**src/rtl/circle_raster.sv**
```systemverilog
// Midpoint-circle rasteriser: walks one octant and emits up to four clipped
// horizontal spans per step over a valid/ready pixel stream.
//
// state     | meaning
// IDLE      | waiting for start; latches centre, radius, mode and colour
// SETUP     | x=0, y=rad, d=1-rad, first span
// SPAN_INIT | compute row and clipped endpoints of the current span
// SPAN_RUN  | present pixels until the last one of the span is accepted
// NEXT      | advance to the next of the four spans
// STEP      | midpoint update, loop while x<=y
// DONE      | one-cycle completion pulse
module circle_raster #(
  parameter int WIDTH_BITS   = 10,
  parameter int HEIGHT_BITS  = 9,
  parameter int CHANNEL_BITS = 8,
  parameter int SCREEN_W     = 640,
  parameter int SCREEN_H     = 480
) (
  input  logic                    clk,
  input  logic                    rst,
  input  logic                    start,
  input  logic                    fill,
  input  logic                    abort,
  input  logic [WIDTH_BITS-1:0]   xC,
  input  logic [HEIGHT_BITS-1:0]  yC,
  input  logic [WIDTH_BITS-1:0]   rad,
  input  logic [CHANNEL_BITS-1:0] r_i,
  input  logic [CHANNEL_BITS-1:0] g_i,
  input  logic [CHANNEL_BITS-1:0] b_i,
  input  logic                    pix_ready,
  output logic                    pix_valid,
  output logic [WIDTH_BITS-1:0]   X,
  output logic [HEIGHT_BITS-1:0]  Y,
  output logic [CHANNEL_BITS-1:0] r_o,
  output logic [CHANNEL_BITS-1:0] g_o,
  output logic [CHANNEL_BITS-1:0] b_o,
  output logic                    busy,
  output logic                    done
);

  // One signed width for all coordinate and decision math, wide enough that
  // yC + radius or xC + radius can never wrap before clipping.
  localparam int CW = ((WIDTH_BITS > HEIGHT_BITS) ? WIDTH_BITS : HEIGHT_BITS) + 3;
  localparam logic signed [CW-1:0] ZERO  = '0;
  localparam logic signed [CW-1:0] ONE   = CW'(1);
  localparam logic signed [CW-1:0] THREE = CW'(3);
  localparam logic signed [CW-1:0] FIVE  = CW'(5);
  localparam logic signed [CW-1:0] W_MAX = CW'(SCREEN_W - 1);
  localparam logic signed [CW-1:0] H_MAX = CW'(SCREEN_H - 1);

  typedef enum logic [2:0] {
    IDLE, SETUP, SPAN_INIT, SPAN_RUN, NEXT, STEP, DONE
  } state_t;

  state_t state_q, state_d;

  logic                    fill_q;
  logic [WIDTH_BITS-1:0]   xc_q, rad_q;
  logic [HEIGHT_BITS-1:0]  yc_q;
  logic [CHANNEL_BITS-1:0] r_q, g_q, b_q;
  logic signed [CW-1:0]    x_q, y_q, d_q;
  logic [1:0]              sidx_q;
  logic [WIDTH_BITS-1:0]   cur_q, last_q;
  logic [HEIGHT_BITS-1:0]  row_q;

  logic signed [CW-1:0]    xcs, ycs, rad_s;
  logic signed [CW-1:0]    row_c, half_c, xl_c, xr_c, cl_c, cr_c;
  logic signed [CW-1:0]    x_nx, y_nx, d_nx;
  logic                    left_ok, right_ok, row_ok, empty_c, skip_c;
  logic [WIDTH_BITS-1:0]   first_c, last_c;

  assign xcs   = $signed({{(CW-WIDTH_BITS){1'b0}}, xc_q});
  assign ycs   = $signed({{(CW-HEIGHT_BITS){1'b0}}, yc_q});
  assign rad_s = $signed({{(CW-WIDTH_BITS){1'b0}}, rad_q});

  always_comb begin
    row_c  = ycs + y_q;
    half_c = x_q;
    case (sidx_q)
      2'd1: begin row_c = ycs + x_q; half_c = y_q; end
      2'd2: begin row_c = ycs - x_q; half_c = y_q; end
      2'd3: begin row_c = ycs - y_q; half_c = x_q; end
      default: ;
    endcase
    xl_c     = xcs - half_c;
    xr_c     = xcs + half_c;
    cl_c     = (xl_c < ZERO) ? ZERO : xl_c;
    cr_c     = (xr_c > W_MAX) ? W_MAX : xr_c;
    left_ok  = (xl_c >= ZERO) && (xl_c <= W_MAX);
    right_ok = (xr_c >= ZERO) && (xr_c <= W_MAX);
    row_ok   = (row_c >= ZERO) && (row_c <= H_MAX);
    if (fill_q) begin
      first_c = cl_c[WIDTH_BITS-1:0];
      last_c  = cr_c[WIDTH_BITS-1:0];
      empty_c = cl_c > cr_c;
    end else begin
      // Outline: only on-screen original endpoints; one pixel when only one survives.
      first_c = left_ok  ? xl_c[WIDTH_BITS-1:0] : xr_c[WIDTH_BITS-1:0];
      last_c  = right_ok ? xr_c[WIDTH_BITS-1:0] : xl_c[WIDTH_BITS-1:0];
      empty_c = !left_ok && !right_ok;
    end
    skip_c = !row_ok || empty_c || ((sidx_q == 2'd2) && (x_q == ZERO));
  end

  always_comb begin
    if (d_q < ZERO) begin
      d_nx = d_q + (x_q <<< 1) + THREE;
      y_nx = y_q;
    end else begin
      d_nx = d_q + ((x_q - y_q) <<< 1) + FIVE;
      y_nx = y_q - ONE;
    end
    x_nx = x_q + ONE;
  end

  always_ff @(posedge clk) begin
    if (rst) state_q <= IDLE;
    else     state_q <= state_d;
  end

  always_comb begin
    state_d   = state_q;
    pix_valid = (state_q == SPAN_RUN);
    busy      = (state_q != IDLE) && (state_q != DONE);
    done      = (state_q == DONE);
    case (state_q)
      IDLE:      if (start) state_d = SETUP;
      SETUP:     state_d = SPAN_INIT;
      SPAN_INIT: state_d = skip_c ? NEXT : SPAN_RUN;
      SPAN_RUN:  if (pix_ready && (cur_q == last_q)) state_d = NEXT;
      NEXT: begin
        // A zero radius would repeat the centre in every span, so stop after the first.
        if (rad_q == '0)          state_d = DONE;
        else if (sidx_q == 2'd3)  state_d = STEP;
        else                      state_d = SPAN_INIT;
      end
      STEP:      state_d = (x_nx <= y_nx) ? SPAN_INIT : DONE;
      DONE:      state_d = IDLE;
      default:   state_d = IDLE;
    endcase
    if (abort && (state_q != IDLE)) state_d = IDLE;
  end

  always_ff @(posedge clk) begin
    if (rst) begin
      fill_q <= 1'b0;
      xc_q   <= '0;
      yc_q   <= '0;
      rad_q  <= '0;
      r_q    <= '0;
      g_q    <= '0;
      b_q    <= '0;
      x_q    <= ZERO;
      y_q    <= ZERO;
      d_q    <= ZERO;
      sidx_q <= 2'd0;
      cur_q  <= '0;
      last_q <= '0;
      row_q  <= '0;
    end else begin
      case (state_q)
        IDLE: if (start) begin
          fill_q <= fill;
          xc_q   <= xC;
          yc_q   <= yC;
          rad_q  <= rad;
          r_q    <= r_i;
          g_q    <= g_i;
          b_q    <= b_i;
        end
        SETUP: begin
          x_q    <= ZERO;
          y_q    <= rad_s;
          d_q    <= ONE - rad_s;
          sidx_q <= 2'd0;
        end
        SPAN_INIT: if (!skip_c) begin
          cur_q  <= first_c;
          last_q <= last_c;
          row_q  <= row_c[HEIGHT_BITS-1:0];
        end
        SPAN_RUN: if (pix_ready && (cur_q != last_q)) begin
          cur_q <= fill_q ? cur_q + WIDTH_BITS'(1) : last_q;
        end
        NEXT: sidx_q <= sidx_q + 2'd1;
        STEP: begin
          x_q    <= x_nx;
          y_q    <= y_nx;
          d_q    <= d_nx;
          sidx_q <= 2'd0;
        end
        default: ;
      endcase
    end
  end

  assign X   = cur_q;
  assign Y   = row_q;
  assign r_o = r_q;
  assign g_o = g_q;
  assign b_o = b_q;

endmodule
```
**config.mk**
```make
export PLATFORM = ihp-sg13g2
export DESIGN_NAME = circle_raster
export DESIGN_NICKNAME = d
export VERILOG_FILES = /design/src/rtl/circle_raster.sv
export SDC_FILE = /design/constraint.sdc
export NUM_CORES = 1
export LEC_CHECK = 0
export BUFFER_PORTS_ARGS = -buffer_cell sg13g2_buf_2
export CAP_MARGIN = 20
export CORE_MARGIN = 18
export CORE_UTILIZATION = 50
export CTS_BUF_LIST = sg13g2_buf_8
export CTS_CLUSTER_SIZE = 7
export DETAILED_ROUTE_END_ITERATION = 12
export PLACE_DENSITY = 0.68
export SETUP_SLACK_MARGIN = 0.3
export SLEW_MARGIN = 30
export SYNTH_ARGS = -nofsm -noshare
export SYNTH_HDL_FRONTEND = slang
export SYNTH_SLANG_ARGS = --single-unit
```
**constraint.sdc**
```tcl
create_clock -name clk -period 4.2 [get_ports clk]
set_input_delay 1.26 -clock clk [delete_from_list [all_inputs] [get_ports clk]]
set_output_delay 1.26 -clock clk [all_outputs]
set_load 0.1 [all_outputs]
```
* Word level (Yosys, flattened, before mapping)
Index checks and enable logic that the tools add are counted.
** Storage, ports and cells
- Output and inout port bits :: 46
- Register bits after elaboration :: 127
- Input bits :: 59
- Memories :: 0
- Memory bits (read-only) :: 0
- Bits in writable memories :: 0
- Word-level logic and storage cells :: 113
- Latch bits :: 0
** Cells by class
- $lt $le $gt $ge :: 11
- Add/subtract/negate cells :: 16
- Reduce and logical (&&, ||, !) cells :: 28
- Divide/modulo/power cells :: 0
- Mux-type cells :: 26
- Bitwise logic cells :: 1
- $mul :: 0
- Equal/unequal tests :: 16
- Shift operators :: 0
** Operators with widths (count)
- one-hot mux 13 bit (2 select lines) :: 3
- 2-to-1 mux 10 bit :: 7
- 2-to-1 mux 13 bit :: 5
- >= comparator 13 x 1 -> 1 bit, second input constant :: 3
- one-hot mux 13 bit (3 select lines) :: 1
- adder 10 x 13 -> 13 bit :: 2
- adder 13 bit :: 2
- less-or-equal comparator 13 x 11 -> 1 bit, second input constant :: 2
- < comparator 13 x 1 -> 1 bit, second input constant :: 2
- subtractor 10 x 13 -> 13 bit :: 2
- one-hot mux 10 bit (2 select lines) :: 1
- 2-to-1 mux 3 bit :: 6
- one-hot mux 3 bit (6 select lines) :: 1
- adder 11 x 13 -> 13 bit :: 1
- adder 13 x 2 -> 13 bit, second input constant :: 1
- adder 13 x 3 -> 13 bit, second input constant :: 1
- adder 13 x 4 -> 13 bit, second input constant :: 1
- > comparator 13 x 11 -> 1 bit, second input constant :: 1
- > comparator 13 bit :: 1
- less-or-equal comparator 13 x 10 -> 1 bit, second input constant :: 1
- less-or-equal comparator 13 bit :: 1
- zero test 13 bit :: 1
- subtractor 11 x 13 -> 13 bit :: 1
- subtractor 13 x 2 -> 13 bit, second input constant :: 1
- other kinds (27) :: 50

* Longest topological paths before layout
Gate-level depths: netlist of the first run.
- Word-level depth :: 13
- Gate-level depth with buffers :: 25
- Mapped depth without buffers :: 15

* Worst setup path after synthesis of the first run
No wires, ideal clock.
- Path kind :: reg-to-reg
- From :: register sidx_q[1]
- To :: register cur_q[5], in the netlist X[5]
- Arrival time :: 2882 ps
- Buffers on the path :: 8
- Setup slack :: 1201 ps
- Stages on the path, launching flop included :: 24
- Library setup time :: 117 ps
- Clock period less this slack :: 2999 ps
- Required time :: 4083 ps
- Path through :: dfrbpq_1 -> buf_4 -> xnor2_1 -> buf_8 -> buf_4 -> mux2_1 -> or2_1 -> a21oi_1 -> buf_1 -> a22oi_1 -> nor4_1 -> buf_1 -> mux2_1 -> mux2_1 -> a221oi_1 -> or2_1 -> nand4_1 -> or2_1 -> buf_1 -> o21ai_1 -> buf_4 -> buf_8 -> mux2_1 -> and2_1
** On the way
- Longest elaborated chain between the ends :: 13
- Elaborated cells between the ends (all ways) :: 36
- Those cells by class :: add/sub (2); order compare (9); eq/ne (4); mux (9); reduce/logical (12)
** Ends and longest elaborated chain
- start, declared :: line 62 : logic [1:0] sidx_q;
- start signal, assigned :: line 185 : NEXT: sidx_q <= sidx_q + 2'd1;
- parallel branches: the longest is 13 deep, another holds subtractor 11 x 13 -> 13 bit
- end signal, assigned :: line 178 : cur_q <= first_c;
- end signal, assigned :: line 183 : cur_q <= fill_q ? cur_q + WIDTH_BITS'(1) : last_q;
- end, declared :: line 63 : logic [WIDTH_BITS-1:0] cur_q, last_q;
Parallel ways; which one is timed is not known. The select of a mux whose other input is x is not followed.
A chain may end at the register's enable or synchronous reset.

* Worst setup path after layout of the first run
- From :: register sidx_q[0]
- To :: register cur_q[6], in the netlist X[6]
Same word-level chain as after synthesis.

==> tab_implementation.tex, run 1 <==
\begin{tabular}{lr}
\hline
Metric & Value \\
\hline
\multicolumn{2}{l}{\textbf{Critical path}} \\
Class of the most critical setup path & flop to flop \\
Highest fanout seen on the critical path & 8 \\
Max stage delay cell, worst path & sg13g2\_a221oi\_1 \\
Largest stage delay on the critical path & 0.33 ns \\
Element type at the critical path start & flop \\
Ordered list of cells on the worst path & buf\_1, xor2\_1, buf\_1, buf\_1, mux2\_1, a21oi\_1, or3\_1, nand3\_1, a221oi\_1, a22oi\_1, a221oi\_1, nand3\_1, nand3\_1, nand4\_1, or2\_1, o21ai\_1, buf\_2, mux2\_1, and2\_1 \\
Data arrival time of the critical path & 3.91 ns \\
Minimum setup slack among reg-to-reg paths & 0.49 ns \\
Nature of the critical path endpoint & flop \\
R2r endpoint & X[6] \\
Worst Reg-to-Reg Cells & 19 \\
Worst r2r src & sidx\_q[0] \\
Req. time, crit path & 4.40 ns \\
Critical path buffers and inverters & 4 \\
Top cell family by delay on the critical path & compound AO/OA/AOI/OAI gates \\
\multicolumn{2}{l}{\textbf{Timing}} \\
Max-fanout violation count & 1 \\
Max-slew headroom & 75.9\% \\
Number of hold violations in the final report & 0 \\
F\_max & 269 MHz \\
Transition time of the tightest slew-check pin & 0.604 ns \\
Setup Total Neg Slack & 0 ns \\
Number of max-slew violations in the final report & 0 \\
Setup repair after global routing missed its margin & no \\
Final Cycle Share & 88.4\% \\
Final setup viols & 0 \\
Period minus WS final & 3.71 ns \\
Layout Skew & 0.0162 ns \\
\multicolumn{2}{l}{\textbf{Floorplanning}} \\
Number of primary I/O pins & 105 \\
Initial core utilization & 50.8\% \\
Horizontal extent of the die & 258 um \\
Number of placement rows & 58 \\
Floorplan Core Area & 0.0486 mm\^{}2 \\
Die Y & 258 um \\
Total Die Area & 0.0667 mm\^{}2 \\
Count of inserted tapcells & 0 \\
\multicolumn{2}{l}{\textbf{Routing}} \\
Count of vias placed by the detailed router & 14900 \\
Routed WL per cell & 26.3 um \\
Detailed-routing iteration count for the pre-antenna-repair pass & 7 \\
Vias per cell & 6.49 \\
Number of design-rule violations left by the first detailed-router iteration & 1002 \\
Final routed DRC violation total & 0 \\
Antenna viol nets, final & 0 \\
Wire length reported by the detailed router & 60500 um \\
\multicolumn{2}{l}{\textbf{Placed design}} \\
Port-buffer cells & 104 \\
Routability Congestion & 0.549 \\
Detail Placement HPWL & 48200 um \\
\multicolumn{2}{l}{\textbf{Status}} \\
Failing checks & fanout limit \\
Outcome & complete, but fails checks \\
\multicolumn{2}{l}{\textbf{Clock tree}} \\
Clock latency at the later pin of the worst-skew pair & 0.31 ns \\
Clock sinks & 127 \\
Clock root buffer master & sg13g2\_buf\_8 \\
Clk pin slew, worst setup/hold paths & 0.03 ns \\
Hold-fix buffers at CTS & 0 \\
Maximum number of buffers from clock root to sink & 3 \\
H-tree levels & 5 \\
Clock tree from TritonCTS & built \\
Cts bufs inserted & 49 \\
\multicolumn{2}{l}{\textbf{Yosys}} \\
Number of distinct library cells after synthesis & 33 \\
Flip-flop cell with the highest count after synthesis & sg13g2\_dfrbpq\_1 \\
Top cells by area, synth & sg13g2\_dfrbpq\_1 (25\%), sg13g2\_a21oi\_1 (8.2\%), sg13g2\_nand2\_1 (8.1\%) \\
Sequential area share after synthesis & 25.2\% \\
Syn Std Cell Area & 0.0247 mm\^{}2 \\
Cell count after synthesis & 2099 \\
Most frequent cell after synthesis & sg13g2\_nand2\_1 \\
Library cell with the largest summed area after synthesis & sg13g2\_dfrbpq\_1 \\
Synth top area share & 25.2\% \\
Count of synthesis-stage warnings from yosys & 1 \\
Register bit count reported by yosys & 127 \\
Synthesized area per cell & 11.8 um\^{}2 \\
Most common library cells after synthesis & sg13g2\_nand2\_1 (276), sg13g2\_buf\_1 (249), sg13g2\_a21oi\_1 (223) \\
\multicolumn{2}{l}{\textbf{Job}} \\
Max-cap viol count & 0 \\
\multicolumn{2}{l}{\textbf{Cells and area}} \\
Number of nets at the end of the flow & 2357 \\
Count of inserted antenna diode cells & 0 \\
Share of layout cells above drive strength 1 & 7.49\% \\
Area growth syn-to-layout & 9.45\% \\
\multicolumn{2}{l}{\textbf{Worst hold path}} \\
Number of cells on the worst hold path & 2 \\
Class of the most critical hold timing path & flop to flop \\
Hold wc startpoint & b\_o[3] \\
Destination of the worst hold path & b\_o[3] \\
\multicolumn{2}{l}{\textbf{Power}} \\
Overall power consumption & 0.00531 W \\
Power density of the placed cells & 197 mW/mm\^{}2 \\
Peak supply drop & 0.00258 V \\
Static leakage & 1450 nW \\
\multicolumn{2}{l}{\textbf{GRT}} \\
Number of global-route vias before repair & 14500 \\
Number of antenna violations at the first check in global routing & 0 \\
Overall track demand over capacity in global routing & 11.8\% \\
Pin count of the biggest net entering global routing & 17 \\
Global-route wire length before repair & 93800 um \\
Final global-route overflow total & 0 \\
\hline
\end{tabular}
power breakdown:
group | internal, W | switching, W
clock | 0.000853 | 0.000447
combinational | 0.000746 | 0.00134
sequential | 0.00182 | 0.000109
total | 0.00342 | 0.00189
flip-flops by register name, summed over array words and instances (netlist names), 8 cells and up:
| signal | flops |
|---|---|
| rad_q | 10 |
| y_q | 13 |
| x_q | 13 |
| last_q | 10 |
| Y | 9 |
| r_o | 8 |
| g_o | 8 |
| yc_q | 9 |
| xc_q | 10 |
| d_q | 13 |
| b_o | 8 |
| X | 10 |
layout make-up:
class / count / area [um^2]
sequential: 127 / 6220
fill: 2889 / 21600
multi-input combinational: 1623 / 15900
timing repair buffer: 305 / 2440
clock buffer: 49 / 1160
inverter: 65 / 354
clock inverter: 1 / 5.44
tie: 127 / 922
through the flow:
step | cells | instance area (um^2) | setup WS (ns) | hold WS (ns) | utilization, %
after global routing | 2297 | 27000 | 0.279 | 0.313 | 55.6
after detailed placement | 2219 | 25600 | 0.137 | 0.290 | 52.6
after floorplan | 2225 | 25600 | 1.20 | 0.278 | -
final | 2297 | 27000 | 0.488 | 0.295 | 55.6
after global placement | 2219 | 25600 | 0.318 | 0.286 | 52.6
after CTS | 2276 | 26800 | 0.329 | 0.298 | 55.2
cell families after synthesis:
kind of cell,share of synthesized area (%)
and+or+nand+nor,30.1
AOI/OAI and AO/OA,22.0
buffers and inverters,10.4
xor gates and xnor gates,8.40
DFF,25.2
muxes,3.83
other,0.0294
timing repair:
action / in CTS / in global routing
endpoints found under the setup margin: 26 / 35
resized for setup: 3 / 6
pin swaps: 3 / 15
setup buffers: 7 / 21
routing by layer:
metal	GRT usage [%]	routed length, um	up-vias	part of all wire (%)
Metal1	-	-	7460	-
Metal4	0.806	3490	6	5.8
Metal3	20.1	28200	570	47
Metal2	26.9	28800	6876	48
Metal5	0	24	-	0.040
cells in the final DEF (no fill, tap or decap):
master,synthesis,routed
sg13g2_nor2b_1,24,24
sg13g2_or4_1,10,10
sg13g2_buf_4,9,4
sg13g2_nor3_2,0,1
sg13g2_and3_1,17,17
sg13g2_nor3_1,81,80
sg13g2_and4_1,8,8
sg13g2_nand3b_1,11,11
sg13g2_buf_2,21,111
sg13g2_o21ai_1,197,197
sg13g2_mux2_1,50,50
sg13g2_a221oi_1,50,50
sg13g2_nor2_2,2,3
sg13g2_nand2b_1,36,35
sg13g2_mux4_1,1,1
sg13g2_nand3_1,64,64
sg13g2_nor2_1,210,209
sg13g2_or2_1,36,36
sg13g2_nand2_1,276,276
sg13g2_and2_1,50,50
sg13g2_dfrbpq_1,127,127
sg13g2_or3_1,10,10
sg13g2_nor4_2,0,2
sg13g2_tiehi,1,127
sg13g2_a21oi_2,1,1
sg13g2_inv_1,65,66
sg13g2_nor4_1,23,21
sg13g2_xor2_1,33,33
sg13g2_xnor2_1,110,110
sg13g2_nand4_1,24,24
sg13g2_buf_1,249,190
sg13g2_buf_8,4,49
sg13g2_a21o_1,28,28
sg13g2_a22oi_1,48,48
sg13g2_nand2b_2,0,1
sg13g2_a21oi_1,223,223
worst reg2reg max path, delay by kind of cell (launching register included):
family,cells,stage delay [ns]
compound gates,5,1.16
simple gates,7,0.84
buf+inv,4,0.77
mux,2,0.41
flops,1,0.26
xor+xnor,1,0.16
how the worst max path moves through the flow:
stage / start / end / slack [ns] / cells past startpoint
2_1_floorplan: sidx_q[1] / X[5] / 1.20 / 23
3_3_place_gp: sidx_q[1] / X[9] / 0.32 / 19
3_5_place_dp: sidx_q[1] / Y[0] / 0.14 / 20
4_1_cts: sidx_q[0] / X[7] / 0.33 / 20
5_1_grt: sidx_q[0] / X[6] / 0.28 / 19
6_report: sidx_q[0] / X[6] / 0.49 / 19
No activity file was read; power rests on OpenSTA's default activity.
==> run 2, diff against run 1 <==
- CTS_BUF_LIST: sg13g2_buf_8 -> sg13g2_buf_16
==> run 2 against run 1 <==
Effect of this change:
- clock power grew 75%
- largest cell class unchanged
- the flow still finishes with violations (fanout limit)
- sequential power is essentially flat
- critical endpoint is now X[5]
- combinational power is essentially flat
- largest power group is now clock
==> tab_implementation.tex, run 2 (synthesis results as in run 1) <==
\begin{tabular}{lr}
\hline
Metric & Value \\
\hline
\multicolumn{2}{l}{\textbf{Critical path}} \\
Highest fanout seen on the critical path & 8 (unchanged) \\
Nature of the critical path endpoint & flop \\
Req. time, crit path & 4.38 ns (-0.02 ns) \\
Class of the most critical setup path & flop to flop \\
Data arrival time of the critical path & 3.90 ns (about the same) \\
Element type at the critical path start & flop \\
\multicolumn{2}{l}{\textbf{Timing}} \\
Max-slew headroom & 76.5\% (+0.60 points) \\
Period minus WS final & 3.72 ns (+0.00869 ns) \\
F\_max & 269 MHz (-0.23\%) \\
Layout Skew & 0.00710 ns (-0.00913 ns) \\
Transition time of the tightest slew-check pin & 0.589 ns (-0.0149 ns) \\
Final Cycle Share & 88.6\% (+0.21 points) \\
Number of hold violations in the final report & 0 (unchanged) \\
Final setup viols & 0 (unchanged) \\
Setup Total Neg Slack & 0 ns (unchanged) \\
Setup repair after global routing missed its margin & no \\
Max-fanout violation count & 1 (unchanged) \\
Number of max-slew violations in the final report & 0 (unchanged) \\
\multicolumn{2}{l}{\textbf{Power}} \\
Sequential group share of total power & 30.6\% (-5.7 points) \\
Clock power frac & 36.1\% (+12 points) \\
Peak supply drop & 0.00363 V (+41\%) \\
Internal power consumption & 0.00426 W (+25\%) \\
Share of total power in combinational logic & 33.3\% (-6.0 points) \\
Static leakage & 1430 nW (-1.7\%) \\
Power density of the placed cells & 225 mW/mm\^{}2 (+14\%) \\
Switch Pwr & 0.00205 W (+8.4\%) \\
Fraction of power spent switching nets & 32.5\% (-3.1 points) \\
\multicolumn{2}{l}{\textbf{Status}} \\
Failing checks & fanout limit \\
Outcome & complete, but fails checks \\
\multicolumn{2}{l}{\textbf{Routing}} \\
Routed length on Metal4 & 4070 um (+17\%) \\
Antenna viol nets, final & 0 (unchanged) \\
Count of vias placed by the detailed router & 15000 (+0.78\%) \\
Vias per cell & 6.55 (+0.91\%) \\
Routed WL per cell & 26.6 um (+1.0\%) \\
Total routed wire length on the Metal2 layer & 28900 um (+0.33\%) \\
Metal3 layer wire length in the routed design & 28000 um (-0.81\%) \\
Wire length reported by the detailed router & 61100 um (+0.89\%) \\
Number of design-rule violations left by the first detailed-router iteration & 1056 (+5.4\%) \\
Detailed-routing iteration count for the pre-antenna-repair pass & 4 (-3) \\
Final routed DRC violation total & 0 (unchanged) \\
\multicolumn{2}{l}{\textbf{Floorplanning}} \\
Floorplan Core Area & 0.0486 mm\^{}2 (unchanged) \\
Horizontal extent of the die & 258 um (unchanged) \\
Number of placement rows & 58 (unchanged) \\
Initial core utilization & 50.8\% (unchanged) \\
Die Y & 258 um (unchanged) \\
Total Die Area & 0.0667 mm\^{}2 (unchanged) \\
Count of inserted tapcells & 0 (unchanged) \\
Number of primary I/O pins & 105 (unchanged) \\
\multicolumn{2}{l}{\textbf{GRT}} \\
Number of antenna violations at the first check in global routing & 0 (unchanged) \\
Pin count of the biggest net entering global routing & 17 (unchanged) \\
Global-route wire length before repair & 94900 um (+1.2\%) \\
Number of global-route vias before repair & 14500 (+0.18\%) \\
Grt Metal3 use & 20.1\% (about the same) \\
GR Layer Usage Metal4 & 0.735\% (-0.072 points) \\
Metal2 demand-to-capacity share in global routing & 27.8\% (+0.92 points) \\
Overall track demand over capacity in global routing & 12.0\% (+0.20 points) \\
Global routing's busiest layer & Metal2 \\
Final global-route overflow total & 0 (unchanged) \\
\multicolumn{2}{l}{\textbf{Clock tree}} \\
Maximum number of buffers from clock root to sink & 3 (unchanged) \\
Clock root buffer master & sg13g2\_buf\_16 \\
Clock sinks & 127 (unchanged) \\
Clock tree from TritonCTS & built \\
Clk pin slew, worst setup/hold paths & 0.02 ns (about the same) \\
H-tree levels & 5 (unchanged) \\
Hold-fix buffers at CTS & 0 (unchanged) \\
Cts bufs inserted & 49 (unchanged) \\
Clock latency at the later pin of the worst-skew pair & 0.29 ns (-0.02 ns) \\
\multicolumn{2}{l}{\textbf{Placed design}} \\
Routability Congestion & 0.549 (unchanged) \\
Port-buffer cells & 104 (unchanged) \\
Detail Placement HPWL & 48200 um (unchanged) \\
Dpl cells & 2219 (unchanged) \\
\multicolumn{2}{l}{\textbf{Cells and area}} \\
Most common cell after layout, fill and taps aside & sg13g2\_nand2\_1 \\
Number of nets at the end of the flow & 2354 (-0.13\%) \\
Number of non-filler instances in the completed layout & 2294 (-0.13\%) \\
Leading registers by flop count & d\_q: 13 flops, x\_q: 13 flops, y\_q: 13 flops \\
Count of inserted antenna diode cells & 0 (unchanged) \\
Top library cells by usage in the layout, fill and taps aside & sg13g2\_nand2\_1 (276), sg13g2\_a21oi\_1 (223), sg13g2\_nor2\_1 (209) \\
Share of layout cells above drive strength 1 & 7.50\% (+0.0098 points) \\
Area growth syn-to-layout & 13.6\% \\
\multicolumn{2}{l}{\textbf{Worst hold path}} \\
Class of the most critical hold timing path & flop to flop \\
\multicolumn{2}{l}{\textbf{Job}} \\
Max-cap viol count & 0 (unchanged) \\
\hline
\end{tabular}
==> run 2: worst paths after layout <==
check                               start  endpoint  slack [ns]  depth (start not counted)
worst max-delay path            sidx_q[0]      X[5]        0.48                         19
worst min-delay path               g_o[6]    g_o[6]        0.29                          2
worst max register to register  sidx_q[0]      X[5]        0.48                         19
worst min register to register     g_o[6]    g_o[6]        0.29                          2
==> run 2: power groups by stage <==
stage | Sequential, W | Clock, W | Combinational [W]
final | 0.00193 | 0.00228 | 0.00210
after global placement | 0.00194 | 0 | 0.00199
after detailed placement | 0.00194 | 0 | 0.00203
after CTS | 0.00193 | 0.00229 | 0.00205
after floorplan | 0.00200 | 0 | 0.00157
after global routing | 0.00194 | 0.00235 | 0.00230
==> run 2: through the flow <==
step	instance area, um^2	worst slack (ns)	utilization (%)	hold slack, ns	power, W
after floorplan	25600	1.20	-	0.278	0.00357
final	28100	0.480	57.7	0.294	0.00631
after CTS	27900	0.332	57.4	0.296	0.00627
after global placement	25600	0.318	52.6	0.286	0.00393
after detailed placement	25600	0.137	52.6	0.290	0.00397
after global routing	28100	0.243	57.7	0.312	0.00660
==> run 2: layout make-up <==
cell class | instances | area, um^2
Clock buffer | 49 | 2220
Clock inverter | 1 | 5.44
Fill cell | 2781 | 20500
Inverter | 65 | 354
Multi-Input combinational cell | 1623 | 15900
Sequential cell | 127 | 6220
Tie cell | 127 | 922
Timing Repair Buffer | 302 | 2410
==> run 2: timing repair <==
| item | CTS | global route |
|---|---|---|
| setup endpoints to repair | 26 | 35 |
| setup buffers | 7 | 18 |
| pin swaps | 3 | 13 |
| resized for setup | 3 | 8 |
==> run 2: metal layers <==
metal / vias up / part of all wire [%]
Metal4: 16 / 6.7
Metal5: - / 0.19
Metal3: 674 / 46
Metal2: 6888 / 47
Metal1: 7450 / -
==> run 2: worst max-delay path: stages (launching register included) <==
cell,delay (ns)
sg13g2_dfrbpq_1,0.26
sg13g2_xnor2_1,0.19
sg13g2_buf_2,0.19
sg13g2_buf_1,0.14
sg13g2_buf_2,0.16
sg13g2_mux2_1,0.26
sg13g2_a22oi_1,0.11
sg13g2_a21oi_1,0.05
sg13g2_o21ai_1,0.11
sg13g2_nand4_1,0.31
sg13g2_o21ai_1,0.25
sg13g2_a221oi_1,0.12
sg13g2_a221oi_1,0.22
sg13g2_or2_1,0.17
sg13g2_nand4_1,0.14
sg13g2_or2_1,0.22
sg13g2_o21ai_1,0.20
sg13g2_buf_2,0.21
sg13g2_mux2_1,0.20
sg13g2_and2_1,0.08
